--- config.mk ---
export PLATFORM = ihp-sg13g2
export DESIGN_NAME = io_busmux
export DESIGN_NICKNAME = d
export VERILOG_FILES = /design/src/rtl/io_busmux_pkg.sv /design/src/rtl/io_busmux_decode.sv /design/src/rtl/io_busmux.sv
export SDC_FILE = /design/constraint.sdc
export NUM_CORES = 1
export LEC_CHECK = 0
export ABC_AREA = 0
export BUFFER_PORTS_ARGS = -buffer_cell sg13g2_buf_4
export CORE_UTILIZATION = 48
export DETAILED_ROUTE_END_ITERATION = 16
export HOLD_SLACK_MARGIN = 0.02
export PLACE_DENSITY = 0.89
export SLEW_MARGIN = 20
export SYNTH_ARGS = -nofsm -noshare
export SYNTH_HDL_FRONTEND = slang
export SYNTH_SLANG_ARGS = --single-unit
--- constraint.sdc ---
create_clock -name clk -period 1.7 [get_ports clk]
set_input_delay 0.255 -clock clk [delete_from_list [all_inputs] [get_ports clk]]
set_output_delay 0.255 -clock clk [all_outputs]
set_load 0.005 [all_outputs]
--- src/rtl/io_busmux_pkg.sv ---
// Shared definitions for the I/O bus multiplexer: target select encoding,
// FSM state type and the default I/O page.
package io_busmux_pkg;

  localparam int SEL_W = 5;
  typedef logic [SEL_W-1:0] sel_t;

  localparam sel_t SEL_NONE = 5'd0;
  localparam sel_t SEL_RAM  = 5'd1;
  localparam sel_t SEL_ROM  = 5'd2;
  localparam sel_t SEL_DEV0 = 5'd3;

  localparam logic [3:0] IO_PAGE_DEFAULT = 4'hD;

  typedef enum logic {
    ST_IDLE = 1'b0,
    ST_WAIT = 1'b1
  } state_t;

  function automatic sel_t dev_sel(input logic [3:0] idx);
    return SEL_DEV0 + sel_t'(idx);
  endfunction

endpackage

--- src/rtl/io_busmux_decode.sv ---
// Purely combinational address decode: upper address byte -> target select
// and device slot index.
module io_busmux_decode
  import io_busmux_pkg::*;
#(
  parameter int         NDEV    = 8,
  parameter logic [3:0] IO_PAGE = IO_PAGE_DEFAULT
) (
  input  logic [7:0] addr_hi,
  output sel_t       sel,
  output logic       is_dev,
  output logic [3:0] dev_idx
);

  // addr_hi carries address bits [15:8]
  always_comb begin
    sel     = SEL_NONE;
    is_dev  = 1'b0;
    dev_idx = addr_hi[3:0];
    if (!addr_hi[7]) begin
      sel = SEL_RAM;
    end else if (addr_hi[7:5] == 3'b111) begin
      sel = SEL_ROM;
    end else if ((addr_hi[7:4] == IO_PAGE) && ({28'd0, addr_hi[3:0]} < NDEV)) begin
      sel    = dev_sel(addr_hi[3:0]);
      is_dev = 1'b1;
    end
  end

endmodule

--- src/rtl/io_busmux.sv ---
// CPU-side bus multiplexer: RAM/ROM/device-slot decode, wait-state FSM with
// stall timeout, sticky bus error capture and read data return.
module io_busmux
  import io_busmux_pkg::*;
#(
  parameter int          NDEV     = 8,
  parameter logic [15:0] ACK_MASK = 16'h00F2,
  parameter logic [3:0]  IO_PAGE  = IO_PAGE_DEFAULT,
  parameter int          TIMEOUT  = 255
) (
  input  logic              clk,
  input  logic              reset,
  input  logic [15:0]       cpu_next_addr,
  input  logic              cpu_next_rd,
  input  logic              cpu_next_we,
  output logic [7:0]        cpu_di,
  output logic              cpu_enable,
  output logic              ram_we,
  input  logic [7:0]        ram_data,
  input  logic [7:0]        rom_data,
  input  logic [8*NDEV-1:0] dev_data,
  input  logic [NDEV-1:0]   dev_ack,
  output logic [NDEV-1:0]   dev_stb,
  output logic [NDEV-1:0]   dev_rd,
  output logic [NDEV-1:0]   dev_wr,
  output logic              bus_err,
  output logic [15:0]       err_addr,
  input  logic              err_clr
);

  sel_t            next_sel;
  logic            is_dev;
  logic [3:0]      dev_idx;
  logic [NDEV-1:0] dev_hit;
  logic            req;
  logic            ack_slot;
  logic            ack_hit;
  logic            at_limit;
  logic            timeout_done;

  state_t          state_reg, state_next;
  logic [15:0]     stall_cnt_reg;
  sel_t            sel_reg;
  logic            tmo_reg;
  logic [7:0]      dev_rdata;

  io_busmux_decode #(
    .NDEV    (NDEV),
    .IO_PAGE (IO_PAGE)
  ) u_decode (
    .addr_hi (cpu_next_addr[15:8]),
    .sel     (next_sel),
    .is_dev  (is_dev),
    .dev_idx (dev_idx)
  );

  genvar gi;
  generate
    for (gi = 0; gi < NDEV; gi++) begin : g_hit
      assign dev_hit[gi] = is_dev && (dev_idx == 4'(gi));
    end
  endgenerate

  assign req     = cpu_next_rd | cpu_next_we;
  assign dev_stb = req ? dev_hit : '0;
  assign dev_rd  = cpu_next_rd ? dev_hit : '0;
  assign dev_wr  = cpu_next_we ? dev_hit : '0;
  assign ram_we  = (next_sel == SEL_RAM) && cpu_next_we;

  // Acks from slots that are not strobed are masked out here.
  assign ack_slot     = |(dev_stb & ACK_MASK[NDEV-1:0]);
  assign ack_hit      = |(dev_stb & ACK_MASK[NDEV-1:0] & dev_ack);
  assign at_limit     = (stall_cnt_reg == 16'(TIMEOUT));
  assign timeout_done = (state_reg == ST_WAIT) && at_limit && !ack_hit;

  always_ff @(posedge clk or negedge reset) begin
    if (!reset) state_reg <= ST_IDLE;
    else        state_reg <= state_next;
  end

  always_comb begin
    state_next = state_reg;
    case (state_reg)
      ST_IDLE: if (ack_slot && !ack_hit) state_next = ST_WAIT;
      ST_WAIT: if (cpu_enable)           state_next = ST_IDLE;
      default: state_next = ST_IDLE;
    endcase
  end

  always_comb begin
    cpu_enable = 1'b1;
    case (state_reg)
      ST_IDLE: if (ack_slot) cpu_enable = ack_hit;
      ST_WAIT: cpu_enable = ack_hit | at_limit;
      default: cpu_enable = 1'b1;
    endcase
  end

  // Counter reads 1 in the first WAIT cycle, so completion at TIMEOUT gives
  // exactly TIMEOUT stalled cycles.
  always_ff @(posedge clk or negedge reset) begin
    if (!reset) begin
      stall_cnt_reg <= 16'd0;
    end else if (state_reg == ST_IDLE) begin
      stall_cnt_reg <= (state_next == ST_WAIT) ? 16'd1 : 16'd0;
    end else if (cpu_enable) begin
      stall_cnt_reg <= 16'd0;
    end else begin
      stall_cnt_reg <= stall_cnt_reg + 16'd1;
    end
  end

  always_ff @(posedge clk or negedge reset) begin
    if (!reset) begin
      sel_reg  <= SEL_NONE;
      tmo_reg  <= 1'b0;
      bus_err  <= 1'b0;
      err_addr <= 16'h0000;
    end else begin
      if (cpu_enable) sel_reg <= next_sel;
      tmo_reg <= timeout_done;
      if (timeout_done) begin
        bus_err <= 1'b1;
        if (!bus_err || err_clr) err_addr <= cpu_next_addr;
      end else if (err_clr) begin
        bus_err <= 1'b0;
      end
    end
  end

  always_comb begin
    dev_rdata = 8'h00;
    for (int i = 0; i < NDEV; i++) begin
      if (sel_reg == dev_sel(4'(i))) dev_rdata = dev_data[8*i +: 8];
    end
  end

  always_comb begin
    if (tmo_reg) begin
      cpu_di = 8'hFF;
    end else begin
      case (sel_reg)
        SEL_NONE: cpu_di = 8'h00;
        SEL_RAM:  cpu_di = ram_data;
        SEL_ROM:  cpu_di = rom_data;
        default:  cpu_di = dev_rdata;
      endcase
    end
  end

endmodule

==> results of run 1 <==
-- metal layers --
metal,vias up,part of all wire [%],GRT usage (%)
Metal1,1546,-,-
Metal2,1369,56,27.7
Metal3,85,41,15.0
Metal4,2,2.6,0.127
Metal5,-,0.17,0
-- logic make-up after synthesis --
family	synth area share [%]
and+or+nand+nor	29.9
DFF	38.6
AOI/OAI and AO/OA	11.9
muxes	11.0
xor gates and xnor gates	4.40
buffers and inverters	4.18
-- report_power, final --
group / internal, uW / switching [uW]
combinational: 379 / 285
clock: 195 / 189
sequential: 1300 / 35.7
total: 1870 / 509
-- stage by stage --
| step | util (%) | area [um^2] | hold WS (ns) | worst slack (ns) |
|---|---|---|---|---|
| floorplan | - | 4950 | 0.288 | 0.337 |
| global placement | 73.4 | 7270 | 0.312 | 0.230 |
| detailed placement | 73.4 | 7270 | 0.312 | 0.157 |
| CTS | 74.8 | 7410 | 0.218 | 0.0498 |
| global route | 74.8 | 7410 | 0.205 | 0.00723 |
| finish | 74.8 | 7410 | 0.224 | 0.127 |
-- layout by cell type (no fill, tap or decap), drive strengths merged --
| cell type | n |
|---|---|
| xnor2 | 6 |
| and3 | 1 |
| or3 | 5 |
| or4 | 1 |
| mux4 | 1 |
| nand2 | 22 |
| nand4 | 8 |
| inv | 11 |
| nor2 | 44 |
| xor2 | 9 |
| and4 | 1 |
| mux2 | 28 |
| dfrbpq | 39 |
| or2 | 4 |
| a221oi | 6 |
| a21oi | 16 |
| a21o | 2 |
| nand2b | 10 |
| nand3 | 16 |
| nor3 | 14 |
| a22oi | 17 |
| nor2b | 24 |
| and2 | 10 |
| nor4 | 2 |
| o21ai | 16 |
| buf | 193 |
| nand3b | 2 |
-- worst max-delay path, stage by stage, from the launching register on --
cell and delay [ns]:
dfrbpq_1 0.27, nor2b_1 0.26, nor2b_1 0.22, a22oi_1 0.10, nand4_1 0.07, a21o_1 0.08
buf_4 0.09
-- cell usage after synthesis --
cell      instances
and3_1            1
xor2_1            9
xnor2_1           6
and2_1           10
nand2_1          21
or3_1             5
nor2_1           44
dfrbpq_1         39
a21o_1            2
or2_1             4
buf_1            12
inv_1            10
nand2b_1          9
nor3_1           11
mux4_1            1
or4_1             1
nand4_1           8
mux2_1           28
nor4_2            2
buf_8             2
and4_1            1
nor3_2            3
a221oi_1          6
nor2b_1          24
buf_2             2
a22oi_1          17
nand2b_2          1
nand3b_1          2
o21ai_1          16
nand3_1          16
a21oi_1          16
nand2_2           1
-- layout make-up --
class                           instances  area (um^2)  share of cell area, %
Multi-Input combinational cell        265         2830                   38.2
Inverter                               10         54.4                  0.734
Clock inverter                          1         5.44                 0.0734
Clock buffer                            9          131                   1.76
Sequential cell                        39         1910                   25.8
Timing Repair Buffer                  184         2480                   33.5
-- worst min path at each step --
stage                             endpoint  depth (start not counted)        startpoint  slack [ns]
after floorplan           stall_cnt_reg[0]                          2         state_reg        0.29
after global placement         err_addr[0]                          1       err_addr[0]        0.31
after detailed placement      err_addr[14]                          1      err_addr[14]        0.31
after CTS                      err_addr[3]                          2  cpu_next_addr[3]        0.22
after global routing           err_addr[2]                          2  cpu_next_addr[2]        0.20
final                          err_addr[2]                          2  cpu_next_addr[2]        0.22
-- what timing repair did --
item | 4_1_cts | 5_1_grt
endpoints found under the setup margin | 0 | 3
endpoints found under the hold margin | 0 | 0
gates resized for setup | 0 | 4
==> metrics.txt, run 1 <==
setup_tns=0 ns; Post-Syn Instances=330; Total Wirelength=14,200 um; clock slew at reported path FFs=0.04 ns; top cell type's share of synthesized area=38.6%; die footprint=18,600 um^2; drt wl/cell=28.0 um; TritonRoute pass-1 iters=4; Core Box Area=9910 um^2; GRT Total Usage=10.3%; Fin. Hold Viols=0; Setup Fix Bufs, Post-CTS=0; total grt overflow=0; number of max-cap violations=0; placed cell count=498; Seq/Total Area, Yosys=38.6%; DRC=0; first-pass GRT wire length=21,300 um; Worst-Skew Late Latency=0.22 ns; largest cells by area after synthesis=dfrbpq_1 (39%), mux2_1 (10%), nor2_1 (6.5%), nor2b_1 (4.4%), a22oi_1 (3.7%); Design Power=2380 uW; outcome=complete, no violations; crit path kind=reg2out; n_taps=0; number of I/O pins=160; fillcell total=462; PD cells=321 nW/um^2; area leader, netlist=dfrbpq_1; GPL Wtd Cong=0.551; PortBufs=156; CTS sink cnt=39; antenna cell count=0; RSZ-0062 raised after global routing=false; initial antenna violation count=0; Hold WC Path Type=in2reg; row count=26; startpoint types=flop; reg2reg start=stall_cnt_reg[1]; Die X=137 um; actual slew at the worst max-slew pin=0.341 ns; Initial DRC Count=195; ANT nets after route=0; H-tree depth=3; Metal2 wire length=7980 um; largest net degree at the start of global routing=9; clock root buffer=buf_4; worst path required time=1.44 ns; Mapped Nets=439; Critical R2R Capture=err_addr[0]; Final Max Slew Viols=0; normalized max-slew margin=86.4%; r2r worst-path depth=6; share of cells above drive strength 1=35.4%; minimum clock period after layout=1.57 ns; Synth Area per Inst=15.0 um^2; maximum vdd ir drop=0.00368 V; register bit total from synthesis=39; Final #Nets=618; crit path to=cpu_di[1]; Critical Path Source=sel_reg[3]; Fmax achieved=0.636 GHz; Detailed Place HPWL=12,500 um; Metal3 wire len=5860 um; vias per cell=5.91; Post-Route Skew=0.00350 ns; final setup fails=0; Die Ht=137 um; final worst path period share=92.5%; layout overhead on the synthesized area=49.8%; crit path DAT=1.32 ns; wire length on Metal4=363 um; setup slack, reg-to-reg=0.24 ns; max-fanout violation count=0; crit end category=output port; Critical Path Fanout Max=8; initial cell density of the core=49.9%; vias in the first global route=3,055; CTS Buffer Depth=2; Finished Layout Cells=508; Synth Warn #=1; CTS Buf Count=9; via count=3,002; post-synthesis cell area=4950 um^2; CTS tree=done; Pleak=0.215 uW; hold_buf cts=0; Synth cell types=32
No activity file was read; power rests on OpenSTA's default activity.
==> inputs of run 2 (changes only) <==
CORE_UTILIZATION = 40   (was 48)
PLACE_DENSITY = 0.77   (was 0.89)
TNS_END_PERCENT = 30   (was default)
==> metrics.txt, run 2 (synthesis results as in run 1) <==
hold depth=2 (unchanged); actual slew at the worst max-slew pin=0.397 ns (+0.0560 ns); Hold WC Path Type=in2reg; Post-Route Skew=0.00417 ns (+0.000667 ns); Fmax achieved=0.639 GHz (+0.55%); GRT Total Usage=8.79% (-1.6 points); crit-path cells=buf_4, nand2b_1, or3_1, a221oi_1, nor3_2, inv_1, buf_4; Critical R2R Capture=err_addr[3]; via count=2,972 (-1.0%); drt wl/cell=28.0 um (-0.11%); Pleak=0.356 uW (+65%); Final Core Density=61.0% (-14 points); Die X=146 um (+7.1%); startpoint types=primary input; highest-delay cell along the critical path=a221oi_1; hold_sp=cpu_next_addr[1]; Detailed Place HPWL=12,300 um (-2.0%); crit end category=output port; max-fanout violation count=0 (unchanged); row count=29 (+12%); CTS sink cnt=39 (unchanged); crit path DAT=1.31 ns (about the same); maximum vdd ir drop=0.00265 V (-28%); ANT nets after route=0 (unchanged); hold_buf cts=0 (unchanged); PD cells=322 nW/um^2 (+0.20%); final worst path period share=92.0% (-0.51 points); vias in the first global route=2,968 (-2.8%); minimum clock period after layout=1.56 ns (-0.00865 ns); Total Wirelength=14,200 um (-0.50%); outcome=complete, no violations; clock slew at reported path FFs=0.04 ns (about the same); Endpoint, Worst Hold=err_addr[1]; CTS tree=done; Final Max Slew Viols=0 (unchanged); Critical Path Fanout Max=6 (-2); fillcell total=644 (+39%); total grt overflow=0 (unchanged); initial cell density of the core=40.7% (-9.2 points); antenna cell count=0 (unchanged); CP dominant cell by count=buf_4; n_taps=0 (unchanged); worst path required time=1.44 ns (about the same); final setup fails=0 (unchanged); Core Box Area=12,200 um^2 (+23%); Worst path max stage delay=0.27 ns (about the same); normalized max-slew margin=84.2% (-2.2 points); crit path kind=in2out; CTS Buf Count=9 (unchanged); Initial DRC Count=151 (-23%); DRC=0 (unchanged); layout overhead on the synthesized area=49.8% (about the same); number of max-cap violations=0 (unchanged); share of cells above drive strength 1=35.2% (-0.26 points); reg2reg start=stall_cnt_reg[0]; Final #Nets=616 (-0.32%); Fin. Hold Viols=0 (unchanged); r2r worst-path depth=6 (unchanged); post-route worst setup slack=0.136 ns (+0.00865 ns); clock root buffer=buf_4; PortBufs=156 (unchanged); initial antenna violation count=0 (unchanged); Place WS=0.136 ns (-0.0208 ns); first-pass GRT wire length=21,300 um (+0.10%); GPL Wtd Cong=0.559 (+1.5%); Die Ht=146 um (+7.1%); TritonRoute pass-1 iters=4 (unchanged); setup_tns=0 ns (unchanged); number of I/O pins=160 (unchanged); most common cell after layout, fill and taps aside=buf_4; setup slack, reg-to-reg=0.24 ns (about the same); Setup Fix Bufs, Post-CTS=0 (unchanged); largest net degree at the start of global routing=9 (unchanged); Worst-Skew Late Latency=0.22 ns (about the same); H-tree depth=3 (unchanged); worst path buffer plus inverter count=3 (+2); RSZ-0062 raised after global routing=false; most frequent cells in the layout=buf_4 (165), nor2_1 (44), dfrbpq_1 (39); die footprint=21,400 um^2 (+15%); top cell family by delay on the critical path=simple AND/OR/NAND/NOR gates; CTS Buffer Depth=2 (unchanged); vias per cell=5.87 (-0.61%)
run 2: worst max path at each step:
| stage | startpoint | endpoint | slack (ns) | cells past startpoint |
|---|---|---|---|---|
| after floorplan | cpu_next_addr[9] | err_addr[8] | 0.34 | 7 |
| after global placement | cpu_next_addr[11] | cpu_enable | 0.18 | 7 |
| after detailed placement | cpu_next_addr[11] | err_addr[3] | 0.14 | 7 |
| after CTS | sel_reg[0] | cpu_di[7] | 0.09 | 9 |
| after global routing | stall_cnt_reg[0] | cpu_enable | 0.01 | 6 |
| final | cpu_next_addr[11] | cpu_enable | 0.14 | 7 |
run 2: where the power goes:
part,internal [uW],total [uW],switching (uW)
clock network,195,386,190
logic,383,666,284
registers,1300,1330,36.0
run 2: what timing repair did:
action / 4_1_cts / 5_1_grt
setup endpoints to repair: 0 / 3
hold endpoints to repair: 0 / 0
gates resized for setup: 0 / 2
run 2: metrics by stage:
step | area [um^2] | cells | hold WS (ns) | power (uW)
final | 7410 | 506 | 0.227 | 2380
after global routing | 7410 | 506 | 0.207 | 2480
after CTS | 7410 | 506 | 0.219 | 2390
after detailed placement | 7270 | 496 | 0.316 | 2010
after global placement | 7270 | 496 | 0.302 | 1990
after floorplan | 4950 | 330 | 0.288 | 1660
run 2: cell type report:
| class | count | area [um^2] | share of cell area (%) |
|---|---|---|---|
| clock inverters | 1 | 5.44 | 0.0735 |
| multi-input cells | 265 | 2830 | 38.2 |
| flip-flops and latches | 39 | 1910 | 25.8 |
| inverters | 10 | 54.4 | 0.735 |
| clock buffers | 9 | 131 | 1.76 |
| repair buffers | 182 | 2480 | 33.4 |
run 2: layer usage:
metal / global-route usage, % / routed length (um) / vias to the layer above
Metal4: 0 / 215 / 0
Metal5: 0 / 0 / -
Metal3: 12.9 / 5970 / 59
Metal1: - / - / 1547
Metal2: 23.5 / 7970 / 1366
==> inputs of run 3 (changes only) <==
REMOVE_ABC_BUFFERS = 1   (was default)
==> metrics.txt, run 3 (synthesis results as in run 1) <==
outcome=complete, no violations; vias in the first global route=3,052 (+2.8%); quantity of gates resized following cts=0 (unchanged); largest net degree at the start of global routing=9 (unchanged); crit path kind=reg2out; die footprint=21,400 um^2 (unchanged); drt wl/cell=28.1 um (+0.58%); Endpoint, Worst Hold=err_addr[5]; GRT Total Usage=9.12% (+0.34 points); CTS Buffer Depth=2 (unchanged); crit path DAT=1.37 ns (+0.06 ns); reg2reg start=stall_cnt_reg[0]; Die X=146 um (unchanged); fillcell total=651 (+1.1%); initial antenna violation count=0 (unchanged); minimum clock period after layout=1.62 ns (+0.0577 ns); worst path required time=1.44 ns (about the same); r2r worst-path depth=6 (unchanged); Metal4 Use GR=0.0864% (+0.086 points); startpoint types=flop; Fmax achieved=0.617 GHz (-3.6%); Critical Path Fanout Max=7 (+1); hold depth=2 (unchanged); RSZ-0062 raised after global routing=true; Metal3 usage=13.5% (+0.62 points); area of the multi-input gates=2830 um^2 (unchanged); hold_sp=cpu_next_addr[5]; DRC=0 (unchanged); Initial DRC Count=185 (+23%); actual slew at the worst max-slew pin=0.418 ns (+0.0208 ns); initial cell density of the core=40.7% (unchanged); Final #Nets=618 (+0.32%); PortBufs=156 (unchanged); area post-placement=7270 um^2 (about the same); Post-Route Skew=0.00264 ns (-0.00153 ns); crit end category=output port; final setup fails=0 (unchanged); number of I/O pins=160 (unchanged); row count=29 (unchanged); setup slack, reg-to-reg=0.26 ns (+0.02 ns); Setup Fix Bufs, Post-CTS=0 (unchanged); vias per cell=5.83 (-0.70%); Place WS=0.0805 ns (-0.0555 ns); max-fanout violation count=0 (unchanged); normalized max-slew margin=83.3% (-0.83 points); Die Ht=146 um (unchanged); first-pass GRT wire length=21,900 um (+3.1%); sequential cell area=1910 um^2 (unchanged); Hold WC Path Type=in2reg; post-route worst setup slack=0.0781 ns (-0.0577 ns); Final Max Slew Viols=0 (unchanged); via count=2,963 (-0.30%); maximum vdd ir drop=0.00326 V (+23%); CTS Buf Count=9 (unchanged); Critical R2R Capture=err_addr[2]; layout overhead on the synthesized area=49.8% (unchanged); antenna cell count=0 (unchanged); H-tree depth=3 (unchanged); share of cells above drive strength 1=35.0% (-0.14 points); clock root buffer=buf_4; n_taps=0 (unchanged); GPL Wtd Cong=0.577 (+3.2%); Most Crowded Layer GR=Metal2; design area=7410 um^2 (unchanged); final worst path period share=95.4% (+3.4 points); Fin. Hold Viols=0 (unchanged); number of max-cap violations=0 (unchanged); total grt overflow=0 (unchanged); Design Power=2380 uW (about the same); Total Wirelength=14,300 um (+0.98%); PD cells=322 nW/um^2 (about the same); Worst-Skew Late Latency=0.23 ns (about the same); Pleak=0.354 uW (-0.63%); clock slew at reported path FFs=0.04 ns (about the same); ANT nets after route=0 (unchanged); most common cell after layout, fill and taps aside=buf_4; CTS sink cnt=39 (unchanged); CTS tree=done; most frequent cells in the layout=buf_4 (165), nor2_1 (44), dfrbpq_1 (39); Detailed Place HPWL=12,500 um (+1.6%); TritonRoute pass-1 iters=4 (unchanged); hold_buf cts=0 (unchanged); Metal2 Usage GRT=24.2% (+0.65 points); Core Box Area=12,200 um^2 (unchanged)
## run 3: changes by cell type in the layout (fill, tap and decap cells not counted), sizes merged
cell,change
buf,+2
## run 3: report_power, final
group	total (uW)	switching, uW	internal (uW)
registers	1330	38.5	1300
clock network	395	199	195
logic	653	280	374
total	2380	517	1860
## run 3: per-layer routing
layer	wire length, um	vias to the layer above
Metal1	-	1546
Metal5	0	-
Metal2	7840	1359
Metal3	6080	58
Metal4	375	0
## run 3: stage by stage
stage,hold slack [ns],cells,util [%],setup TNS (ns)
2_1_floorplan,0.288,314,-,0
3_3_place_gp,0.292,498,59.8,0
3_5_place_dp,0.307,498,59.8,0
4_1_cts,0.206,508,60.9,0
5_1_grt,0.192,508,61.0,-0.0135
6_report,0.215,508,61.0,0
## run 3: area by class of cell
class,instances,area share [%]
repair buffers,184,33.4
inverters,10,0.735
flip-flops and latches,39,25.8
clock buffers,9,1.76
multi-input cells,265,38.2
clock inverters,1,0.0735
## run 3: worst max path at each step
stage	from	slack (ns)	cells past startpoint	end
3_3_place_gp	cpu_next_addr[11]	0.09	7	stall_cnt_reg[15]
2_1_floorplan	stall_cnt_reg[0]	0.27	5	err_addr[0]
6_report	sel_reg[2]	0.08	7	cpu_di[1]
4_1_cts	sel_reg[2]	0.09	7	cpu_di[1]
5_1_grt	sel_reg[2]	-0.01	7	cpu_di[1]
3_5_place_dp	cpu_next_addr[11]	0.08	7	stall_cnt_reg[2]
## run 3: critical path, cell delays in order (launching register included)
cell      delay, ns
dfrbpq_1       0.26
buf_2          0.15
nor2b_1        0.10
and2_1         0.14
a22oi_1        0.11
nand4_1        0.16
a21o_1         0.14
buf_4          0.08
